[src/rtl/seq_arith_logic_unit.sv]
// Registered RAT-style ALU with C/Z flags, a start/busy/done handshake and a
// multi-cycle shift-add unsigned multiply on opcode 4'b1111.
module seq_arith_logic_unit #(
  parameter int WIDTH = 8
) (
  input  logic             CLK,
  input  logic             RST_N,
  input  logic             ALU_START,
  input  logic [WIDTH-1:0] ALU_A,
  input  logic [WIDTH-1:0] ALU_B,
  input  logic [3:0]       ALU_SEL,
  input  logic             ALU_CIN,
  output logic             ALU_BUSY,
  output logic             ALU_DONE,
  output logic [WIDTH-1:0] ALU_RESULT,
  output logic [WIDTH-1:0] ALU_RESULT_HI,
  output logic             ALU_C,
  output logic             ALU_Z
);

  localparam int CNT_W = (WIDTH > 1) ? $clog2(WIDTH) : 1;

  localparam logic [3:0] OP_ADD  = 4'b0000;
  localparam logic [3:0] OP_ADDC = 4'b0001;
  localparam logic [3:0] OP_SUB  = 4'b0010;
  localparam logic [3:0] OP_SUBC = 4'b0011;
  localparam logic [3:0] OP_CMP  = 4'b0100;
  localparam logic [3:0] OP_AND  = 4'b0101;
  localparam logic [3:0] OP_OR   = 4'b0110;
  localparam logic [3:0] OP_EXOR = 4'b0111;
  localparam logic [3:0] OP_TEST = 4'b1000;
  localparam logic [3:0] OP_LSL  = 4'b1001;
  localparam logic [3:0] OP_LSR  = 4'b1010;
  localparam logic [3:0] OP_ROL  = 4'b1011;
  localparam logic [3:0] OP_ROR  = 4'b1100;
  localparam logic [3:0] OP_ASR  = 4'b1101;
  localparam logic [3:0] OP_MOV  = 4'b1110;
  localparam logic [3:0] OP_MUL  = 4'b1111;

  typedef enum logic {
    S_IDLE,
    S_MUL
  } state_t;

  state_t               state_q, state_d;
  logic [CNT_W-1:0]     cnt_q, cnt_d;
  logic [2*WIDTH-1:0]   acc_q, acc_d;
  logic [2*WIDTH-1:0]   mcand_q, mcand_d;
  logic [WIDTH-1:0]     mplier_q, mplier_d;
  logic [WIDTH-1:0]     result_q, result_d;
  logic [WIDTH-1:0]     result_hi_q, result_hi_d;
  logic                 c_q, c_d;
  logic                 z_q, z_d;
  logic                 done_q, done_d;

  logic                 accept;
  logic [WIDTH:0]       alu_r;
  logic [2*WIDTH-1:0]   acc_nxt;

  // Single-cycle ops evaluated in WIDTH+1 bits; bit WIDTH is the carry/borrow.
  function automatic logic [WIDTH:0] alu_calc(
    input logic [3:0]       sel,
    input logic [WIDTH-1:0] a,
    input logic [WIDTH-1:0] b,
    input logic             cin
  );
    logic [WIDTH:0] r;
    r = '0;
    case (sel)
      OP_ADD:          r = {1'b0, a} + {1'b0, b};
      OP_ADDC:         r = {1'b0, a} + {1'b0, b} + {{WIDTH{1'b0}}, cin};
      OP_SUB, OP_CMP:  r = {1'b0, a} - {1'b0, b};
      OP_SUBC:         r = {1'b0, a} - {1'b0, b} - {{WIDTH{1'b0}}, cin};
      OP_AND, OP_TEST: r = {1'b0, a & b};
      OP_OR:           r = {1'b0, a | b};
      OP_EXOR:         r = {1'b0, a ^ b};
      OP_LSL:          r = {a, cin};
      OP_LSR:          r = {a[0], cin, a[WIDTH-1:1]};
      OP_ROL:          r = {a[WIDTH-1], a[WIDTH-2:0], a[WIDTH-1]};
      OP_ROR:          r = {a[0], a[0], a[WIDTH-1:1]};
      OP_ASR:          r = {a[0], a[WIDTH-1], a[WIDTH-1:1]};
      OP_MOV:          r = {cin, b};
      default:         r = '0;
    endcase
    return r;
  endfunction

  assign accept = ALU_START && (state_q == S_IDLE);

  always_comb begin
    state_d     = state_q;
    cnt_d       = cnt_q;
    acc_d       = acc_q;
    mcand_d     = mcand_q;
    mplier_d    = mplier_q;
    result_d    = result_q;
    result_hi_d = result_hi_q;
    c_d         = c_q;
    z_d         = z_q;
    done_d      = 1'b0;
    alu_r       = alu_calc(ALU_SEL, ALU_A, ALU_B, ALU_CIN);
    acc_nxt     = acc_q + (mplier_q[0] ? mcand_q : '0);

    case (state_q)
      S_IDLE: begin
        if (accept) begin
          if (ALU_SEL == OP_MUL) begin
            state_d  = S_MUL;
            cnt_d    = '0;
            acc_d    = '0;
            mcand_d  = {{WIDTH{1'b0}}, ALU_A};
            mplier_d = ALU_B;
          end else begin
            c_d    = alu_r[WIDTH];
            z_d    = (alu_r[WIDTH-1:0] == '0);
            done_d = 1'b1;
            // CMP and TEST only touch the flags.
            if (ALU_SEL != OP_CMP && ALU_SEL != OP_TEST) begin
              result_d    = alu_r[WIDTH-1:0];
              result_hi_d = '0;
            end
          end
        end
      end
      S_MUL: begin
        acc_d    = acc_nxt;
        mcand_d  = mcand_q << 1;
        mplier_d = mplier_q >> 1;
        cnt_d    = cnt_q + CNT_W'(1);
        if (cnt_q == CNT_W'(WIDTH - 1)) begin
          state_d     = S_IDLE;
          result_d    = acc_nxt[WIDTH-1:0];
          result_hi_d = acc_nxt[2*WIDTH-1:WIDTH];
          c_d         = (acc_nxt[2*WIDTH-1:WIDTH] != '0);
          z_d         = (acc_nxt == '0);
          done_d      = 1'b1;
        end
      end
      default: state_d = S_IDLE;
    endcase
  end

  always_ff @(posedge CLK) begin
    if (!RST_N) begin
      state_q     <= S_IDLE;
      cnt_q       <= '0;
      acc_q       <= '0;
      mcand_q     <= '0;
      mplier_q    <= '0;
      result_q    <= '0;
      result_hi_q <= '0;
      c_q         <= 1'b0;
      z_q         <= 1'b0;
      done_q      <= 1'b0;
    end else begin
      state_q     <= state_d;
      cnt_q       <= cnt_d;
      acc_q       <= acc_d;
      mcand_q     <= mcand_d;
      mplier_q    <= mplier_d;
      result_q    <= result_d;
      result_hi_q <= result_hi_d;
      c_q         <= c_d;
      z_q         <= z_d;
      done_q      <= done_d;
    end
  end

  assign ALU_BUSY      = (state_q == S_MUL);
  assign ALU_DONE      = done_q;
  assign ALU_RESULT    = result_q;
  assign ALU_RESULT_HI = result_hi_q;
  assign ALU_C         = c_q;
  assign ALU_Z         = z_q;

endmodule

[config.mk]
export PLATFORM = asap7
export DESIGN_NAME = seq_arith_logic_unit
export DESIGN_NICKNAME = d
export VERILOG_FILES = /design/src/rtl/seq_arith_logic_unit.sv
export SDC_FILE = /design/constraint.sdc
export NUM_CORES = 1
export LEC_CHECK = 0
export BUFFER_PORTS_ARGS = -buffer_cell BUFx2_ASAP7_75t_R
export CORE_ASPECT_RATIO = 0.75
export CORE_MARGIN = 1.5
export CORE_UTILIZATION = 50
export CORNER = BC
export CTS_CLUSTER_DIAMETER = 5
export DETAILED_ROUTE_END_ITERATION = 12
export HOLD_SLACK_MARGIN = 3.0
export PLACE_DENSITY = 0.82
export SLEW_MARGIN = 25
export SYNTH_ARGS = -nofsm -noshare
export SYNTH_HDL_FRONTEND = slang
export SYNTH_SLANG_ARGS = --single-unit
[constraint.sdc]
# times in ps, capacitances in fF
create_clock -name CLK -period 670 [get_ports CLK]
set_input_delay 0 -clock CLK [delete_from_list [all_inputs] [get_ports CLK]]
set_output_delay 0 -clock CLK [all_outputs]
set_load 10 [all_outputs]
==> impl_metrics.yaml, run 1 <==
hold_path:
  holdCritPathClass: "primary input to flop"
critical_path:
  required_ps: 712
  path_max_fanout: 71
  end_kind: "flop"
  worstPathArrival_ps: 443
  crit_path_start_kind: "flop"
  path_cells: "BUFx3 -> INVx1 -> AO21x1 -> AO21x1 -> AO21x1 -> INVx1 -> AND3x1 -> AO21x1 -> AND2x2"
  crit_top_cell: "AO21x1"
  worstSetupPathType: "flop to flop"
  slowest_delay_ps: 95
  slowest_stage: "INVx1"
sta:
  finalSetupViolations: 0
  max_freq_ghz: 2.50
  hold_violations: 0
  fin_crit_ps: 401
  layout_setup_ws_ps: 269
  worst_pin_slew_ps: 188
  finalCritPeriodShare_pct: 59.8
  holdWs_ps: 5.51
  slew_violations: 0
  rsz0062_at_grt: "no"
  fin_skew_ps: 3.36
  final.setup.tns_ps: 0
  max_slew_margin_pct: 41.1
clocking:
  cts_setup_buffers: 0
  ctsRootBufferMaster: "BUFx4"
  numCtsBuffers: 9
  clk_latency_ps: 48
  cts-htree-levels: 3
  cts-resized-gates: 0
  cts_tree: "done"
  numClockSinks: 63
  clk_transition_reported_paths_ps: 19
  cts_max_path_buffers: 2
outcome:
  status: "complete, no violations"
flow_run:
  maxCapViolations: 0
synth:
  mappedNetlistArea_um2: 86.6
  syn-num-nets: 772
  synth_warnings: 1
  syn_inst: 742
  synth.distinct_cells: 48
  synthArstFlopShare_pct: 0
  synthFlopType: "DFFHQNx1"
  yosysSeqAreaShare_pct: 21.2
  syn_area_per_cell_um2: 0.117
  ys_ff_latch: 63
layout:
  seq_area_um2: 18.4
  final_cell_mix: "68 x INVx1, 62 x DFFHQNx1, 57 x AO21x1"
  multi_input_area_um2: 59.8
  fin_nets: 779
  fillerInstances: 885
  layout-drive-gt1-share_pct: 40.8
  final_common_cell: "INVx1"
  antenna_cells: 0
  area_growth_pct: 3.47
die:
  row_count: 41
  dieArea_um2: 262
  die_h_um: 14.4
  core_um2: 168
  initial_utilization_pct: 51.5
  io_pins: 44
  die_w_um: 18.2
place:
  dp_worst_setup_slack_ps: 264
  routabilityCongestion: 0.561
  io_buffers: 43
  dp_hpwl_mm: 1.32
power_and_ir_drop:
  peakVddDrop_mv: 1.93
  p_per_area_mw_per_mm2: 4200
  p_leak_uw: 0.0612
detailed_routing:
  wire_per_inst_um: 2.18
  drc: 0
  wl_mm: 1.82
  drt_iter0_markers: 198
  firstDrtPassIters: 4
  ant_nets: 0
  viasPerCell: 8.13
  vias: 6799
grt:
  track_usage_pct: 8.36
  grt_pass1_wl_mm: 2.91
  grt_start_max_net_pins: 72
  grt_pass1_vias: 5804
  grt_overflow: 0
==> flip-flops by register name (all words and copies together) (netlist names) <==
| signal | count |
|---|---|
| ALU_DONE | 1 |
| ALU_RESULT | 8 |
| mcand_q | 16 |
| ALU_RESULT_HI | 8 |
| ALU_Z | 1 |
| ALU_BUSY | 1 |
| cnt_q | 3 |
| ALU_C | 1 |
| acc_q | 16 |
| mplier_q | 8 |
==> stage by stage <==
step,instances,total power (uW),area [um2],util (%)
detailed placement,808,274,87.1,51.8
CTS,836,376,89.6,53.3
finish,836,376,89.6,53.3
floorplan,742,262,86.6,-
global route,836,386,89.6,53.3
global placement,808,274,87.1,51.8
==> worst max-delay path, delay by kind of cell, from the launching register on <==
family	cells	cell delay (ps)
AND/OR/NAND/NOR	2	36
flip-flops	1	41
buffers and inverters	3	175
AO/OA/AOI/OAI	4	128
==> layer usage <==
layer | vias up | share of wire (%) | wire [um] | track usage, %
M7 | - | 0 | 0 | 0
M6 | 0 | 0 | 0 | 0
M5 | 0 | 2.0 | 37 | 1.55
M4 | 37 | 13 | 236 | 2.30
M3 | 519 | 44 | 811 | 14.7
M2 | 3628 | 40 | 737 | 22.4
M1 | 2615 | - | - | -
==> final timing paths <==
path / slack, ps / start / to / cells after the start
worst max-delay path: 269 / ALU_BUSY / ALU_RESULT[0] / 9
worst max register to register: 269 / ALU_BUSY / ALU_RESULT[0] / 9
worst min register to register: 46 / ALU_RESULT_HI[7] / ALU_RESULT_HI[7] / 2
worst min-delay path: 6 / ALU_A[5] / mcand_q[5] / 3
==> power breakdown <==
| group | total, uW | leakage [uW] | internal, uW | switching, uW |
|---|---|---|---|---|
| registers | 149 | 0.0104 | 146 | 2.81 |
| logic | 123 | 0.0496 | 57.4 | 65.0 |
| clock network | 105 | 0.00124 | 40.3 | 64.9 |
==> cell type report <==
| cell class | instances | share of cell area, % |
|---|---|---|
| multi-input combinational | 546 | 66.7 |
| sequential | 63 | 20.5 |
| timing repair buffer | 58 | 4.77 |
| inverter | 71 | 3.52 |
| tap | 82 | 2.67 |
| clock buffer | 9 | 1.03 |
| clock inverter | 7 | 0.781 |
==> logic make-up (layout without fill, tap and decap cells) <==
family	Yosys count	in the layout	synth area share (%)
compound gates	232	232	30.2
xor+xnor	55	55	10.2
fa+ha+maj	18	18	3.23
buf+inv	133	145	9.75
flops	63	63	21.2
simple gates	241	241	25.3
==> synth_stat cells (23+ instances only) <==
| cell | count | area [um2] |
|---|---|---|
| OA21x2 | 54 | 5.51 |
| AND2x2 | 48 | 4.20 |
| OR3x1 | 23 | 2.01 |
| DFFHQNx1 | 63 | 18.4 |
| AND3x1 | 35 | 3.06 |
| INVx1 | 68 | 2.97 |
| NAND2x1 | 36 | 3.15 |
| AO32x1 | 23 | 2.68 |
| OA211x2 | 28 | 3.27 |
| AO21x1 | 57 | 4.99 |
| NOR2x1 | 47 | 4.11 |
| BUFx2 | 48 | 3.50 |
| XNOR2x2 | 41 | 6.58 |
==> what timing repair did <==
item / in CTS / in global routing
hold endpoints to repair: 13 / 0
hold buffers: 12 / 0
setup endpoints to repair: 0 / 0
Power figures use the tool's default switching activity.
==> run 2: changes to the inputs <==
==> constraint.sdc (replaced) <==
# times in ps, capacitances in fF
create_clock -name CLK -period 410 [get_ports CLK]
set_input_delay 0 -clock CLK [delete_from_list [all_inputs] [get_ports CLK]]
set_output_delay 0 -clock CLK [all_outputs]
set_load 10 [all_outputs]
==> run 2 against run 1 <==
Flip-flop and latch count stayed put. Critical path depth is 4 higher. Clock power is 110% higher. Core utilization is 0.74 points higher.
==> impl_metrics.yaml, run 2 (synthesized netlist as in run 1, its figures left out) <==
sta:
  layout_setup_ws_ps: 38.6
  finalSetupViolations: 0
  slew_violations: 0
  fin_skew_ps: 3.37
  rsz0062_at_grt: "no"
  fin_crit_ps: 371
  worst_pin_slew_ps: 167
  max_slew_margin_pct: 47.8
  finalCritPeriodShare_pct: 90.6
  final.setup.tns_ps: 0
  max_freq_ghz: 2.69
  holdWs_ps: 5.83
  hold_violations: 0
power_and_ir_drop:
  p_per_area_mw_per_mm2: 7270
  peakVddDrop_mv: 2.58
  p_leak_uw: 0.0625
grt:
  track_usage_pct: 8.40
  grt_pass1_wl_mm: 2.92
  grt_pass1_vias: 5865
  grt_start_max_net_pins: 64
  grt_overflow: 0
layout:
  biggestRegsByFlops: "acc_q x16, mcand_q x16"
  final_cell_mix: "68 x INVx1, 62 x DFFHQNx1, 57 x AO21x1, 57 x BUFx2, 54 x OA21x2"
  fin_nets: 784
  final_util_pct: 54.1
  final_common_cell: "INVx1"
  area_growth_pct: 4.90
  final_cells: 841
  layout-drive-gt1-share_pct: 41.2
  antenna_cells: 0
clocking:
  cts_max_path_buffers: 2
  numClockSinks: 63
  clk_transition_reported_paths_ps: 19
  ctsRootBufferMaster: "BUFx4"
  clk_latency_ps: 48
  cts_setup_buffers: 0
  cts_tree: "done"
  numCtsBuffers: 9
  cts-htree-levels: 3
critical_path:
  slowest_delay_ps: 54
  end_kind: "flop"
  path_cells: "OR3x1 -> INVx1 -> FAx1 -> AOI221x1 -> AO221x1 -> OA211x2 -> OR3x2 -> AOI221x1 -> OR4x1 -> AND4x1 -> XNOR2x2 -> OR4x1 -> AO21x2"
  required_ps: 456
  r2r_start: "mcand_q[0]"
  r2r.worst_path.cells: 13
  crit_path_start_kind: "flop"
  path_max_fanout: 6
  worstPathArrival_ps: 417
  reg2reg_to: "ALU_C"
  worstSetupPathType: "flop to flop"
  slowest_stage: "DFFHQNx1"
  r2r_setup_slack_ps: 39
die:
  die_h_um: 14.4
  row_count: 41
  io_pins: 44
  initial_utilization_pct: 51.5
  core_um2: 168
  dieArea_um2: 262
  die_w_um: 18.2
detailed_routing:
  viasPerCell: 8.17
  vias: 6868
  drc: 0
  ant_nets: 0
  drt_iter0_markers: 208
  wire_per_inst_um: 2.19
  wl_mm: 1.84
  firstDrtPassIters: 4
hold_path:
  hold_path_end: "mcand_q[2]"
  min_from: "ALU_A[2]"
  min_path_cells: 3
  holdCritPathClass: "primary input to flop"
flow_run:
  maxCapViolations: 0
place:
  dp_worst_setup_slack_ps: 40.9
  dp_hpwl_mm: 1.34
  routabilityCongestion: 0.567
  place_inst: 811
  io_buffers: 43
outcome:
  status: "complete, no violations"
## run 2: worst max path at each step
stage / start / end / slack (ps)
6_report: mcand_q[0] / ALU_C / 39
5_1_grt: mcand_q[0] / ALU_C / 28
4_1_cts: mcand_q[0] / ALU_C / 41
3_5_place_dp: mcand_q[0] / ALU_C / 41
3_3_place_gp: mcand_q[0] / ALU_C / 48
2_1_floorplan: mplier_q[0] / ALU_C / 1
## run 2: per-stage QoR
| step | total power, uW | area [um2] |
|---|---|---|
| detailed placement | 448 | 87.5 |
| finish | 660 | 90.8 |
| global route | 674 | 90.8 |
| CTS | 659 | 90.8 |
| global placement | 447 | 87.5 |
| floorplan | 428 | 86.6 |
## run 2: worst max-delay path, delay by kind of cell (launching register included)
kind                     cells  cell delay [ps]
AO/OA/AOI/OAI                5              118
AND/OR/NAND/NOR              5              119
adder cells (fa/ha/maj)      1               38
buffers and inverters        1               10
flip-flops                   1               54
XOR/XNOR                     1               28
## run 2: final cells by class
| cell class | instances | area (um2) |
|---|---|---|
| clock inverter | 5 | 0.744 |
| clock buffer | 11 | 1.59 |
| tap | 82 | 2.39 |
| sequential | 63 | 18.4 |
| inverter | 71 | 3.15 |
| fill | 850 | 77.2 |
| multi-input combinational | 546 | 59.8 |
| timing repair buffer | 63 | 4.80 |
## run 2: repair_timing
| item | in CTS | in global routing |
|---|---|---|
| hold buffers | 14 | 0 |
| hold endpoints to repair | 18 | 0 |
| resized for setup | 0 | 0 |
## run 2: metal layers
metal | up-vias | GRT usage [%] | wire [um]
M1 | 2624 | - | -
M2 | 3659 | 22.2 | 718
M3 | 535 | 15.1 | 823
M4 | 48 | 2.38 | 264
M5 | 2 | 1.44 | 33
M6 | 0 | 0 | 3
M7 | - | 0 | 0
## run 2: power breakdown
part | switching, uW | internal, uW | leakage (uW) | total, uW
clock network | 105 | 112 | 0.00181 | 216
registers | 4.82 | 238 | 0.0104 | 243
logic | 107 | 94.3 | 0.0503 | 201
==> run 3: changes to the inputs <==
--- a/config.mk
+++ b/config.mk
@@ -14,6 +14,7 @@
 export DETAILED_ROUTE_END_ITERATION = 12
 export HOLD_SLACK_MARGIN = 3.0
 export PLACE_DENSITY = 0.82
+export RECOVER_POWER = 50
 export SLEW_MARGIN = 25
 export SYNTH_ARGS = -nofsm -noshare
 export SYNTH_HDL_FRONTEND = slang
==> run 3 against run 2 <==
Clock power about the same. Global-route usage is the same. Via count up 0.26%. Design area is essentially flat. Flip-flop and latch count is the same. Cell count stayed put. First-iteration DRC count up 2.9%. Largest power group unchanged. Die area unchanged. Core utilization about the same. Hold slack about the same.
==> impl_metrics.yaml, run 3 (synthesized netlist as in run 1, its figures left out) <==
sta:
  max_freq_ghz: 2.69
  layout_setup_ws_ps: 38.9
  rsz0062_at_grt: "no"
  hold_violations: 0
  max_slew_margin_pct: 29.5
  slew_violations: 0
  worst_pin_slew_ps: 226
  fin_crit_ps: 371
  finalSetupViolations: 0
  finalCritPeriodShare_pct: 90.5
  final.setup.tns_ps: 0
  fin_skew_ps: 3.33
grt:
  grt_overflow: 0
  use_m4_pct: 2.38
  grt_pass1_vias: 5865
  use_m2_pct: 22.2
  grt_busiest_layer: "M2"
  grt_start_max_net_pins: 64
  grt_util_m3_pct: 15.1
  grt_pass1_wl_mm: 2.92
  track_usage_pct: 8.40
place:
  routabilityCongestion: 0.567
  place_inst: 811
  io_buffers: 43
  dp_hpwl_mm: 1.34
  dp_worst_setup_slack_ps: 40.9
  placed_area_um2: 87.5
outcome:
  status: "complete, no violations"
detailed_routing:
  drc: 0
  ant_nets: 0
  drt_iter0_markers: 214
  firstDrtPassIters: 4
  vias: 6886
  wire_per_inst_um: 2.19
  viasPerCell: 8.19
  wl_mm: 1.84
clocking:
  ctsRootBufferMaster: "BUFx4"
  cts-htree-levels: 3
  clk_latency_ps: 48
  cts_tree: "done"
  clk_transition_reported_paths_ps: 18
  numClockSinks: 63
  cts_max_path_buffers: 2
  numCtsBuffers: 9
power_and_ir_drop:
  p_leak_uw: 0.0623
  p_per_area_mw_per_mm2: 7270
  peakVddDrop_mv: 2.47
die:
  die_w_um: 18.2
  dieArea_um2: 262
  io_pins: 44
  initial_utilization_pct: 51.5
  row_count: 41
  die_h_um: 14.4
  core_um2: 168
critical_path:
  worstPathArrival_ps: 417
  crit_path_start_kind: "flop"
  reg2reg_to: "ALU_C"
  required_ps: 456
  path_max_fanout: 6
  worstSetupPathType: "flop to flop"
  r2r_start: "mcand_q[0]"
  end_kind: "flop"
  r2r_setup_slack_ps: 39
  r2r.worst_path.cells: 13
layout:
  final_util_pct: 54.0
  antenna_cells: 0
  final_cell_mix: "68 x INVx1, 63 x DFFHQNx1, 59 x BUFx2"
  biggestRegsByFlops: "acc_q x16, mcand_q x16"
  design_area_um2: 90.8
  final_cells: 841
  layout-drive-gt1-share_pct: 41.1
  area_growth_pct: 4.85
  final_common_cell: "INVx1"
  fillerInstances: 852
  fin_nets: 784
flow_run:
  maxCapViolations: 0
hold_path:
  hold_path_end: "mcand_q[2]"
  holdCritPathClass: "primary input to flop"
  min_path_cells: 3
  min_from: "ALU_A[2]"
## run 3: report_power, final
part	leakage, uW	switching, uW	internal (uW)
logic	0.0502	107	94.3
clock network	0.00181	105	112
registers	0.0104	4.82	238
total	0.0623	216	444
## run 3: critical path, stage by stage (launching register included)
cell      delay [ps]
DFFHQNx1          54
OR3x1             19
INVx1             10
FAx1              38
AOI221x1          18
AO221x1           30
OA211x2           28
OR3x2             28
AOI221x1          23
OR4x1             19
AND4x1            24
XNOR2x2           28
OR4x1             29
AO21x2            20
## run 3: area by class of cell
type | instances | area (um2) | area share, %
multi-input cells | 546 | 59.8 | 65.8
well taps | 82 | 2.39 | 2.63
flip-flops and latches | 63 | 18.4 | 20.2
clock inverters | 5 | 0.744 | 0.819
inverters | 71 | 3.15 | 3.47
repair buffers | 63 | 4.77 | 5.25
clock buffers | 11 | 1.59 | 1.75
## run 3: metal layers
metal,wire length (um),share of wire [%]
M7,0,0
M6,3,0.16
M5,34,1.8
M4,265,14
M3,830,45
M2,710,39
## run 3: repair_timing
item	in CTS	in global routing
endpoints found under the hold margin	18	0
hold buffers	14	0
setup buffers	0	0
setup endpoints to repair	0	0
resized for setup	0	0
## run 3: worst max path at each step
| stage | startpoint | end |
|---|---|---|
| 2_1_floorplan | mplier_q[0] | ALU_C |
| 3_3_place_gp | mcand_q[0] | ALU_C |
| 3_5_place_dp | mcand_q[0] | ALU_C |
| 4_1_cts | mcand_q[0] | ALU_C |
| 5_1_grt | mcand_q[0] | ALU_C |
| 6_report | mcand_q[0] | ALU_C |
## run 3: per-stage QoR
| stage | hold slack [ps] | power, uW |
|---|---|---|
| floorplan | 10.8 | 428 |
| global placement | 39.8 | 447 |
| detailed placement | 40.4 | 448 |
| CTS | 3.73 | 659 |
| global route | 3.95 | 674 |
| finish | 5.80 | 660 |
